**src/rtl/mcyc_pkg.sv**
```systemverilog
// Shared definitions for the multicycle MIPS control block.
// Holds the FSM state encoding, opcode/funct constants and the codes driven
// on alu_op, pc_sel, alu_src_b and fault_code. Imported by mcyc_alu_dec and
// mcyc_ctrl.
package mcyc_pkg;

  typedef enum logic [2:0] {
    S_IDLE   = 3'd0,
    S_FETCH  = 3'd1,
    S_DECODE = 3'd2,
    S_EXEC   = 3'd3,
    S_MEM    = 3'd4,
    S_WB     = 3'd5,
    S_HALT   = 3'd6,
    S_FAULT  = 3'd7
  } state_e;

  localparam logic [5:0] OP_RTYPE = 6'h00;
  localparam logic [5:0] OP_J     = 6'h02;
  localparam logic [5:0] OP_BEQ   = 6'h04;
  localparam logic [5:0] OP_ADDI  = 6'h08;
  localparam logic [5:0] OP_LW    = 6'h23;
  localparam logic [5:0] OP_SW    = 6'h2B;
  localparam logic [5:0] OP_HALT  = 6'h3F;

  localparam logic [5:0] FN_ADD = 6'h20;
  localparam logic [5:0] FN_SUB = 6'h22;
  localparam logic [5:0] FN_AND = 6'h24;
  localparam logic [5:0] FN_OR  = 6'h25;
  localparam logic [5:0] FN_SLT = 6'h2A;

  typedef enum logic [3:0] {
    ALU_AND = 4'd0,
    ALU_OR  = 4'd1,
    ALU_ADD = 4'd2,
    ALU_SUB = 4'd6,
    ALU_SLT = 4'd7
  } alu_op_e;

  typedef enum logic [1:0] {
    PC_ALU    = 2'b00,
    PC_ALUOUT = 2'b01,
    PC_JUMP   = 2'b10
  } pc_sel_e;

  typedef enum logic [1:0] {
    SRCB_B      = 2'b00,
    SRCB_FOUR   = 2'b01,
    SRCB_IMM    = 2'b10,
    SRCB_IMM_SH = 2'b11
  } srcb_e;

  typedef enum logic [1:0] {
    FC_NONE    = 2'b00,
    FC_ILLEGAL = 2'b01,
    FC_TIMEOUT = 2'b10
  } fault_code_e;

  // Opcodes that have an EXEC sequence (HALT is handled separately).
  function automatic logic known_opcode(input logic [5:0] op);
    return (op == OP_RTYPE) || (op == OP_J) || (op == OP_BEQ) ||
           (op == OP_ADDI) || (op == OP_LW) || (op == OP_SW);
  endfunction

endpackage

```
**src/rtl/mcyc_alu_dec.sv**
```systemverilog
// R-type function decoder: maps funct to an ALU operation and flags any
// funct outside the supported set as illegal.
// Ports:
//   funct   in  6  IR[5:0]
//   alu_op  out 4  ALU operation (ADD for unsupported funct)
//   illegal out 1  funct not supported
module mcyc_alu_dec
  import mcyc_pkg::*;
(
  input  logic [5:0] funct,
  output alu_op_e    alu_op,
  output logic       illegal
);

  // NOTE: every output gets a default before the case; without it an
  // unmatched funct would hold the previous value and infer a latch.
  always_comb begin
    alu_op  = ALU_ADD;
    illegal = 1'b0;
    case (funct)
      FN_ADD:  alu_op = ALU_ADD;
      FN_SUB:  alu_op = ALU_SUB;
      FN_AND:  alu_op = ALU_AND;
      FN_OR:   alu_op = ALU_OR;
      FN_SLT:  alu_op = ALU_SLT;
      default: illegal = 1'b1;
    endcase
  end

endmodule

```
**src/rtl/mcyc_ctrl.sv**
```systemverilog
// Multicycle MIPS control FSM. Drives the datapath register load enables,
// mux selects, ALU operation and a req/ack memory interface with a
// wait-state timeout.
// Ports:
//   CLK, RESET_N          clock, asynchronous active-low reset
//   opcode, funct         IR[31:26], IR[5:0]
//   zero                  ALU zero flag
//   mem_ack               memory completes the current request
//   ld_pc..ld_mdr         datapath register load enables
//   pc_sel, alu_src_a, alu_src_b, alu_op   datapath mux / ALU controls
//   mem_req, mem_we, iord memory request, write strobe, address select
//   reg_we, reg_dst, mem_to_reg            register-file write controls
//   halted, fault         sticky terminal-state flags
//   fault_code            00 none, 01 illegal op, 10 memory timeout
//   state                 current FSM state (debug)
// Configuration: define MCYC_CTRL_ILLEGAL_TRAP_EN to send unknown opcodes and
// unknown R-type funct codes to FAULT; otherwise they are NOP / ADD.
module mcyc_ctrl
  import mcyc_pkg::*;
#(
  parameter int unsigned MEM_TIMEOUT = 255,
  parameter int          ST_W        = 3
) (
  input  logic            CLK,
  input  logic            RESET_N,
  input  logic [5:0]      opcode,
  input  logic [5:0]      funct,
  input  logic            zero,
  input  logic            mem_ack,
  output logic            ld_pc,
  output logic            ld_ir,
  output logic            ld_a,
  output logic            ld_b,
  output logic            ld_alu,
  output logic            ld_mdr,
  output logic [1:0]      pc_sel,
  output logic            alu_src_a,
  output logic [1:0]      alu_src_b,
  output logic [3:0]      alu_op,
  output logic            mem_req,
  output logic            mem_we,
  output logic            iord,
  output logic            reg_we,
  output logic            reg_dst,
  output logic            mem_to_reg,
  output logic            halted,
  output logic            fault,
  output logic [1:0]      fault_code,
  output logic [ST_W-1:0] state
);

  localparam int CNT_W = (MEM_TIMEOUT < 2) ? 1 : $clog2(MEM_TIMEOUT + 1);

  state_e           state_q, state_d;
  logic [CNT_W-1:0] cnt_q, cnt_d;
  logic [1:0]       fault_code_q, fault_code_d;

  alu_op_e dec_op;
  logic    dec_illegal;
  logic    mem_expired;
  logic    op_ok;

  mcyc_alu_dec u_alu_dec (
    .funct   (funct),
    .alu_op  (dec_op),
    .illegal (dec_illegal)
  );

  // Ack in the same cycle as the limit is reached still completes the access.
  assign mem_expired = (MEM_TIMEOUT != 0) && (cnt_q == CNT_W'(MEM_TIMEOUT)) && !mem_ack;
  assign op_ok       = known_opcode(opcode) || (opcode == OP_HALT);

  always_comb begin
    state_d      = state_q;
    fault_code_d = fault_code_q;
    ld_pc        = 1'b0;
    ld_ir        = 1'b0;
    ld_a         = 1'b0;
    ld_b         = 1'b0;
    ld_alu       = 1'b0;
    ld_mdr       = 1'b0;
    pc_sel       = PC_ALU;
    alu_src_a    = 1'b0;
    alu_src_b    = SRCB_B;
    alu_op       = ALU_AND;
    mem_req      = 1'b0;
    mem_we       = 1'b0;
    iord         = 1'b0;
    reg_we       = 1'b0;
    reg_dst      = 1'b0;
    mem_to_reg   = 1'b0;

    case (state_q)
      S_IDLE: state_d = S_FETCH;

      S_FETCH: begin
        mem_req   = 1'b1;
        alu_src_b = SRCB_FOUR;
        alu_op    = ALU_ADD;
        if (mem_ack) begin
          ld_ir   = 1'b1;
          ld_pc   = 1'b1;
          pc_sel  = PC_ALU;
          state_d = S_DECODE;
        end else if (mem_expired) begin
          state_d      = S_FAULT;
          fault_code_d = FC_TIMEOUT;
        end
      end

      S_DECODE: begin
        // ALUOut captures the branch target while A/B read the register file.
        alu_src_b = SRCB_IMM_SH;
        alu_op    = ALU_ADD;
`ifdef MCYC_CTRL_ILLEGAL_TRAP_EN
        ld_a   = op_ok;
        ld_b   = op_ok;
        ld_alu = op_ok;
`else
        ld_a   = 1'b1;
        ld_b   = 1'b1;
        ld_alu = 1'b1;
`endif
        if (opcode == OP_HALT) begin
          state_d = S_HALT;
        end else if (op_ok) begin
          state_d = S_EXEC;
        end else begin
`ifdef MCYC_CTRL_ILLEGAL_TRAP_EN
          state_d      = S_FAULT;
          fault_code_d = FC_ILLEGAL;
`else
          state_d = S_FETCH;
`endif
        end
      end

      S_EXEC: begin
        state_d = S_FETCH;
        case (opcode)
          OP_RTYPE: begin
            alu_src_a = 1'b1;
            alu_src_b = SRCB_B;
            // Unsupported funct falls back to ADD when not trapping.
            alu_op    = dec_illegal ? ALU_ADD : dec_op;
`ifdef MCYC_CTRL_ILLEGAL_TRAP_EN
            if (dec_illegal) begin
              state_d      = S_FAULT;
              fault_code_d = FC_ILLEGAL;
            end else begin
              ld_alu  = 1'b1;
              state_d = S_WB;
            end
`else
            ld_alu  = 1'b1;
            state_d = S_WB;
`endif
          end
          OP_LW, OP_SW, OP_ADDI: begin
            alu_src_a = 1'b1;
            alu_src_b = SRCB_IMM;
            alu_op    = ALU_ADD;
            ld_alu    = 1'b1;
            state_d   = (opcode == OP_ADDI) ? S_WB : S_MEM;
          end
          OP_BEQ: begin
            alu_src_a = 1'b1;
            alu_src_b = SRCB_B;
            alu_op    = ALU_SUB;
            if (zero) begin
              ld_pc  = 1'b1;
              pc_sel = PC_ALUOUT;
            end
          end
          OP_J: begin
            ld_pc  = 1'b1;
            pc_sel = PC_JUMP;
          end
          default: state_d = S_FETCH;
        endcase
      end

      S_MEM: begin
        mem_req = 1'b1;
        iord    = 1'b1;
        mem_we  = (opcode == OP_SW);
        if (mem_ack) begin
          if (opcode == OP_LW) begin
            ld_mdr  = 1'b1;
            state_d = S_WB;
          end else begin
            state_d = S_FETCH;
          end
        end else if (mem_expired) begin
          state_d      = S_FAULT;
          fault_code_d = FC_TIMEOUT;
        end
      end

      S_WB: begin
        reg_we  = 1'b1;
        reg_dst = (opcode == OP_RTYPE);
        mem_to_reg = (opcode == OP_LW);
        state_d = S_FETCH;
      end

      S_HALT:  state_d = S_HALT;
      S_FAULT: state_d = S_FAULT;
    endcase
  end

  // Wait-state counter restarts whenever the FSM changes state, so it is
  // zero on entry to FETCH and MEM; it saturates instead of wrapping.
  always_comb begin
    cnt_d = cnt_q;
    if (state_d != state_q) begin
      cnt_d = '0;
    end else if (mem_req && !mem_ack && (cnt_q != {CNT_W{1'b1}})) begin
      cnt_d = cnt_q + CNT_W'(1);
    end
  end

  // NOTE: state flops use non-blocking assignments so every register samples
  // the pre-edge values; blocking here would create order-dependent races.
  always_ff @(posedge CLK or negedge RESET_N) begin
    if (!RESET_N) begin
      state_q      <= S_IDLE;
      cnt_q        <= '0;
      fault_code_q <= FC_NONE;
    end else begin
      state_q      <= state_d;
      cnt_q        <= cnt_d;
      fault_code_q <= fault_code_d;
    end
  end

  assign halted     = (state_q == S_HALT);
  assign fault      = (state_q == S_FAULT);
  assign fault_code = fault_code_q;
  assign state      = ST_W'(state_q);

endmodule
```
**config.mk**
```make
export PLATFORM = asap7
export DESIGN_NAME = mcyc_ctrl
export DESIGN_NICKNAME = d
export VERILOG_FILES = /design/src/rtl/mcyc_pkg.sv /design/src/rtl/mcyc_alu_dec.sv /design/src/rtl/mcyc_ctrl.sv
export SDC_FILE = /design/constraint.sdc
export NUM_CORES = 1
export LEC_CHECK = 0
export BUFFER_PORTS_ARGS = -buffer_cell BUFx3_ASAP7_75t_R
export CAP_MARGIN = 25
export CORE_MARGIN = 1.5
export CORE_UTILIZATION = 44
export CORNER = BC
export CTS_CLUSTER_SIZE = 20
export DETAILED_ROUTE_END_ITERATION = 16
export HOLD_SLACK_MARGIN = 8.0
export PLACE_DENSITY = 0.71
export SKIP_CTS_REPAIR_TIMING = 1
export SYNTH_ARGS = -nofsm -noshare
export SYNTH_HDL_FRONTEND = slang
export SYNTH_SLANG_ARGS = --single-unit
```
**constraint.sdc**
```tcl
# times in ps, capacitances in fF
create_clock -name CLK -period 700 [get_ports CLK]
set_input_delay 35 -clock CLK [delete_from_list [all_inputs] [get_ports CLK]]
set_output_delay 35 -clock CLK [all_outputs]
set_load 3 [all_outputs]
```
Word-level counts from Yosys, hierarchy flattened

Cells that the tools add are included.

Flip-flop bits (word level): 12
Bits of input ports: 16
Output and inout bits: 28
Logic and storage cells: 86

Add/sub/neg operators: 1
Eq/ne operators: 21
Muxes and demuxes: 39
Bitwise gates (word level): 1
Reduce and logical (&&, ||, !) cells: 21

Operators with widths:

| operator            | count |
|---|---|
| $eq 6x6->1 const B  | 8 |
| $pmux 3 s7          | 1 |
| $mux 1              | 18 |
| $mux 8              | 2 |
| $mux 3              | 5 |
| $eq 3x3->1 const B  | 4 |
| $pmux 3 s4          | 1 |
| $pmux 4 s3          | 1 |
| $reduce_or 5->1     | 2 |
| $add 8x1->8 const B | 1 |
| $eq 8x8->1 const B  | 1 |
| $ne 8x8->1 const B  | 1 |
| $pmux 4 s2          | 1 |
| $eq 3x2->1 const B  | 2 |
| $eq 6x2->1 const B  | 1 |
| $eq 6x3->1 const B  | 1 |
| $eq 6x4->1 const B  | 1 |
| $logic_not 6->1     | 1 |
| $logic_or 1x1->1    | 6 |
| $mux 2              | 3 |
| $pmux 1 s2          | 3 |
| $pmux 2 s3          | 1 |
| $pmux 3 s2          | 1 |
| $reduce_or 2->1     | 3 |
| other kinds (12)    | 14 |

Depth between registers and ports, before layout

Gate-level depths: netlist of run 1.

Depth after elaboration: 12
Depth in mapped cells: 9
Gate-level depth less buffers: 7

Modules after synthesis

Synthesis of run 1 repeated with hierarchy kept, for this count alone.

Cells, all modules: 161
Area total of the unflattened synthesis: 18.896 sq um

Modules (own cells, without submodules):

| module       | instances | cells each | area an instance (sq um) | sequential area each (sq um) |
|---|---|---|---|---|
| mcyc_ctrl    | 1         | 145        | 17.540                   | 4.549 |
| mcyc_alu_dec | 1         | 16         | 1.356                    | 0.000 |

Least setup slack after synthesis of run 1

Ideal clock, no wire load.

Kind: register to output
From: register state_q[1] (netlist: state[1])
To: output ld_pc
Arrival: 199.5 ps
Required time: 665.0 ps
Setup slack: 465.5 ps
Cell stages (with the launch flop): 7
Path buffers: 0
Path through: DFFASRHQNx1 INVx1 AND3x1 AND2x2 AND4x1 AND3x1 OR3x1

Word-level cells in the longest chain between the ends: 2
Elaborated cells on any way between the ends: 3
Those cells by class: 2 x eq/ne; 1 x mux

RTL lines:

| element                                  | line             | RTL |
|---|---|---|
| from (decl)                              | mcyc_ctrl.sv:54  | `state_e state_q, state_d;` |
| from (signal assigned)                   | mcyc_ctrl.sv:231 | `state_q <= state_d;` |
| $eq 3x2->1 or $eq 3x1->1 (tied branches) | mcyc_ctrl.sv:93  | `case (state_q)` |
| $pmux 1 s2 *                             | mcyc_ctrl.sv:93  |  |
| to (decl)                                | mcyc_ctrl.sv:30  | `output logic ld_pc,` |

Mark *: on every way between the ends. The rest lies on a longest branch, timed or not.

Worst setup path after layout of run 1

Ends and elaborated chain as after synthesis.

==> results of run 1 <==
==> cell families (layout without fill, tap and decap cells) <==
logic type | Yosys count | count (layout)
and+or+nand+nor | 75 | 75
DFF | 12 | 12
adders and majority gates | 1 | 1
AOI/OAI and AO/OA | 24 | 24
buffers and inverters | 25 | 62
other | 2 | 14
xor gates and xnor gates | 4 | 4
==> worst max-delay path, cell delays in order, from the launching register on <==
cell and delay (ps):
DFFASRHQNx1 76, INVx1 35, AND3x1 31, AND2x2 21, AND4x1 25, AND3x1 21
OR3x1 12, BUFx3 14
==> path summary, 6_finish.rpt <==
kind                                     from       endpoint  slack [ps]  cells past startpoint
max in group asynchronous             RESET_N       cnt_q[5]         676                      2
min in group CLK                      mem_ack       cnt_q[0]          45                      4
worst min register to register  fault_code[1]  fault_code[1]          47                      2
worst min-delay path                  RESET_N       cnt_q[0]          12                      2
worst max register to register       state[1]       cnt_q[1]         428                      6
worst max-delay path                 state[1]          ld_pc         397                      7
==> through the flow <==
step,power (mW),util
floorplan,0.106,-
global placement,0.127,0.586
detailed placement,0.128,0.586
CTS,0.149,0.597
global route,0.153,0.599
finish,0.148,0.599
==> registers in the layout, indices dropped and copies added (netlist names) <==
| register | flops |
|---|---|
| cnt_q | 8 |
| state | 3 |
| fault_code | 1 |
==> layer usage <==
| layer | vias to the layer above | track usage | part of all wire |
|---|---|---|---|
| M1 | 582 | - | - |
| M2 | 796 | 0.119 | 0.36 |
| M3 | 122 | 0.110 | 0.48 |
| M4 | 33 | 0.0258 | 0.10 |
| M5 | 0 | 0.0267 | 0.056 |
| M6 | 0 | 0 | 0 |
| M7 | - | 0 | 0 |
==> power by group through the flow <==
stage	combinational (mW)	clock, mW	sequential, mW
6_report	0.0937	0.0207	0.0339
2_1_floorplan	0.0784	0	0.0273
3_5_place_dp	0.0939	0	0.0343
5_1_grt	0.0971	0.0219	0.0343
3_3_place_gp	0.0932	0	0.0341
4_1_cts	0.0940	0.0210	0.0337
==> placed cells by master, fill, tap and decap left out, types with 2 or more instances in the layout <==
cell type / instances
OR3x1: 10
AND5x1: 2
OAI21x1: 2
NOR3x1: 2
AND2x2: 8
TIELOx1: 2
AND3x1: 9
AO21x1: 8
NAND2x1: 7
NOR2x2: 2
AND4x1: 3
NOR2x1: 9
AND5x2: 2
AOI21x1: 2
INVx1: 13
DFFASRHQNx1: 12
INVx2: 2
AND3x2: 5
BUFx3: 41
OR2x2: 4
OA21x2: 7
OA211x2: 2
OR4x1: 9
BUFx2: 4
XOR2x2: 3
TIEHIx1: 12
==> area by class of cell <==
class                           instances  share of cell area
Clock buffer                            4              0.0177
Tie cell                               14              0.0275
Timing Repair Buffer                   42               0.164
Multi-Input combinational cell        104               0.495
Sequential cell                        12               0.204
Inverter                               16              0.0340
Tap cell                               44              0.0576
==> metrics.md, run 1 <==
| Metric | Value |
|---|---|
| Post-synthesis cell count | about 140 |
| First-pass GRT wire length | 654 um |
| F_max | 3300 MHz |
| GRT Total Usage | 0.0574 |
| Area leader, netlist | DFFASRHQNx1 |
| Gr ovfl total | 0 |
| Worst-Skew Late Latency | 30 ps |
| Most used DFF post-synth | DFFASRHQNx1 |
| RSZ-0062 raised after global routing | false |
| Worst Hold Slack | 12.0 ps |
| Sw Share | 0.464 |
| Post-place instance area | around 22 um^2 |
| Die Footprint | 86.2 um^2 |
| Worst path required time | around 670 ps |
| Standard-cell rows | 22 |
| Inserted Clock Buffers | 3 |
| Kind of end point of the critical path | primary output |
| Number of I/O pins | 44 |
| Placeable Area | roughly 37 um^2 |
| IO buf count | 41 |
| Async S/R FF share, synth | 1.00 |
| Layout Cells excl Fill | 236 |
| Worst EP arrival | 268 ps |
| Vias in the first global route | between 1000 and 1500 |
| XOR/XNOR share of the synthesized area | 0.0369 |
| Area of the multi-input gates | 11.0 um^2 |
| Placed cells | 231 |
| Clk_skew | between 1.5 and 2 ps |
| Top-count cell post-synth | INVx1 |
| Final Slew Violations | 0 |
| Syn_area_per_cell | 0.122 um^2 |
| Compound-Gate Fraction of Synth Area | 0.148 |
| WL final | 411 um |
| Clock slew at reported path FFs | 17 ps |
| Final total negative setup slack | 0 ps |
| Largest family of logic cells by synthesized area | simple AND/OR/NAND/NOR gates |
| Initial Util | 0.467 |
| Final Cell Area | between 20 and 25 um^2 |
| Simple logic cell fraction of the synthesized area | 0.442 |
| Largest net degree at the start of global routing | 14 |
| Filler cells | 223 |
| Seq/Total Area, Yosys | 0.262 |
| VDD IR max | between 1.5 and 2 mV |
| Die Ht | between 9 and 10 um |
| Adder-Cell Fraction of Synth Area | 0.00755 |
| Pleak | 13.5 nW |
| FF+latch area | 4.55 um^2 |
| Vias | about 1500 |
| #FFs+latches synth | 12 |
| M4 WL post-DR | 43 um |
| Top-area cell type share of the netlist area | 0.262 |
| Clock power frac | 0.140 |
| Setup violators final | 0 |
| Detailed Routing Iterations Pass 1 | 2 |
| Pre-CTS setup slack | ~430 ps |
| Combinational share of power | 0.632 |
| WL per Instance | 1.74 um |
| YS warnings | 1 |
| Tmin final | 303 ps |
| Final period utilization | 0.433 |
| Slew @ Worst Pin | roughly 83 ps |
| Max-cap violations | 0 |
| Outcome | finished, final reports clean |
| Detailed-route DRC error count | 0 |
| Internal Power | roughly 0.079 mW |
| Synthesized area | between 15 and 20 um^2 |
| WL M2 | 146 um |
| Clk root buf | BUFx2 |
| Post-route ant nets | 0 |
| CTS tree | done |
| Synth top area cells | DFFASRHQNx1 (26%), OR4x1 (5.3%), OR3x1 (5.0%) |
| Final WS setup | 397 ps |
| P_sw | 0.0687 mW |
| Nets@finish | 209 |
| Fin. Hold Viols | 0 |
| Die Wd | 9.28 um |
| H-tree depth | 1 |
| M3 WL | between 150 and 200 um |
| Max clock buf depth | 2 |
| Worst-path maximum fanout | 13 |
| Post-DP HPWL | 343 um |
| Seq pwr share | 0.228 |
| Share of layout cells above drive strength 1 | 0.453 |
| Crit path launch type | flop |
| Power Density | 6650 mW/mm^2 |
| CP Class | flop to primary output |
| DR iter-0 viols | 8 |
| Most frequent cells after synthesis | INVx1 (13), DFFASRHQNx1 (12), OR3x1 (10) |
| Clk sinks | 12 |
| Yosys cell types | 36 |
| Synth-to-Final Area Change | 28.2% |
| Ant diodes | 0 |
| Vias per cell | between 6 and 7 |
| RePlAce Congestion | around 0.47 |
| Normalized max-slew margin | 0.741 |
| HP Class | input port to async pin |
Power figures use the tool's default switching activity.
==> run 2: changes to the inputs <==
==> constraint.sdc (replaced) <==
# times in ps, capacitances in fF
create_clock -name CLK -period 305 [get_ports CLK]
set_input_delay 15.25 -clock CLK [delete_from_list [all_inputs] [get_ports CLK]]
set_output_delay 15.25 -clock CLK [all_outputs]
set_load 3 [all_outputs]
==> metrics.md, run 2 (same netlist as run 1, synthesis figures left out) <==
| Metric | Value |
|---|---|
| Outcome | finished, final reports clean |
| VDD IR max | 3.51 mV |
| Final Slew Violations | 0 |
| Vias in the first global route | 1388 |
| Max-cap violations | 0 |
| Max clock buf depth | 2 |
| Number of I/O pins | 44 |
| Post-place instance area | 22.0 um^2 |
| Clk root buf | BUFx2 |
| Tmin final | 265 ps |
| Worst Hold Slack | 18.4 ps |
| Synth-to-Final Area Change | 30.0% |
| H-tree depth | 1 |
| Vias per cell | 6.35 |
| RR Endpoint | cnt_q[1] |
| CP Class | flop to primary output |
| Placeable Area | 37.2 um^2 |
| FF-to-FF path depth | 7 |
| Power Density | 15100 mW/mm^2 |
| Vias | approximately 1500 |
| Standard-cell rows | 22 |
| Commonest cells after routing, fill and taps aside | BUFx3 (43), INVx1 (13), DFFASRHQNx1 (12), TIEHIx1 (12), OR3x1 (10) |
| Clk_skew | between 2 and 3 ps |
| Worst EP arrival | 250 ps |
| Initial Util | 0.467 |
| F_max | approximately 3800 MHz |
| Detailed-route DRC error count | 0 |
| Reg with most FFs | cnt_q |
| Worst reg-to-reg setup slack | 40 ps |
| Critical R2R Launch | state[2] |
| Worst-path maximum fanout | 9 |
| Final total negative setup slack | 0 ps |
| Share of layout cells above drive strength 1 | 0.464 |
| Max reg flops | 8 |
| Worst-Skew Late Latency | 31 ps |
| Post-DP HPWL | between 300 and 400 um |
| WL M2 | 139 um |
| Ant diodes | 0 |
| Fin. Hold Viols | 0 |
| Die Footprint | 86.2 um^2 |
| First-pass GRT wire length | 638 um |
| Nets@finish | 213 |
| M4 WL post-DR | 39 um |
| M3 WL | 185 um |
| WL per Instance | 1.63 um |
| Pleak | 13.8 nW |
| Placed cells | 233 |
| Worst path required time | 290 ps |
| RePlAce Congestion | 0.478 |
| Slew @ Worst Pin | 81.4 ps |
| Critical path launch point | state[0] |
| Final period utilization | 0.870 |
| CTS tree | done |
| Post-route ant nets | 0 |
| Kind of end point of the critical path | primary output |
| Layout Cells excl Fill | 240 |
| Setup violators final | 0 |
| Crit path launch type | flop |
| HP Class | input port to async pin |
| Final Cell Area | 22.6 um^2 |
| Largest net degree at the start of global routing | 13 |
| DR iter-0 viols | 22 |
| WL final | slightly below 400 um |
| Clk sinks | 12 |
| Die Wd | approximately 9.3 um |
| Commonest non-fill, non-tap cell in the layout | BUFx3 |
| IO buf count | 41 |
| Die Ht | around 9.3 um |
| Clock slew at reported path FFs | 17 ps |
| RSZ-0062 raised after global routing | false |
| GRT Total Usage | 0.0554 |
| Normalized max-slew margin | 0.746 |
| Inserted Clock Buffers | 3 |
| Detailed Routing Iterations Pass 1 | 3 |
| Gr ovfl total | 0 |
[run 2: cell types whose count changed in the layout (fill, tap and decap cells not counted)]
cell	change
BUFx2	+2
BUFx3	+2
[run 2: layout make-up]
class,count,area [um^2]
clock buffer,4,0.394
fill,207,14.6
inverter,16,0.758
multi-input combinational,104,11.0
sequential,12,4.55
tap,44,1.28
tie,14,0.612
timing repair buffer,46,3.98
[run 2: layer usage]
layer  track usage  vias up  part of all wire
M2           0.117      797              0.36
M5          0.0233        0             0.062
M7               0        -                 0
M1               -      590                 -
M3           0.105      104              0.47
M4          0.0258       32              0.10
M6               0        0                 0
[run 2: worst max path at each step]
stage	end	slack (ps)	cells after the start
global placement	cnt_q[5]	49	7
finish	ld_pc	40	7
detailed placement	cnt_q[4]	47	7
floorplan	cnt_q[4]	73	8
CTS	ld_pc	40	7
global route	ld_pc	28	7
[run 2: power by group]
group          switching, mW  total, mW  internal, mW
Combinational          0.120      0.225         0.105
Sequential            0.0181     0.0699        0.0518
Clock                 0.0193     0.0472        0.0278
[run 2: metrics by stage]
| step | worst slack (ps) | total power [mW] | util |
|---|---|---|---|
| after floorplan | 72.6 | 0.243 | - |
| after global placement | 49.1 | 0.296 | 0.591 |
| after detailed placement | 46.8 | 0.296 | 0.591 |
| after CTS | 39.9 | 0.343 | 0.601 |
| after global routing | 28.3 | 0.355 | 0.607 |
| final | 39.7 | 0.342 | 0.607 |
[run 2: worst max-delay path, stage by stage (launching register included)]
cell and delay [ps]:
DFFASRHQNx1 72, INVx3 23, AND3x1 27, AND2x2 21, AND4x1 26, AND3x1 21
OR3x1 13, BUFx3 15
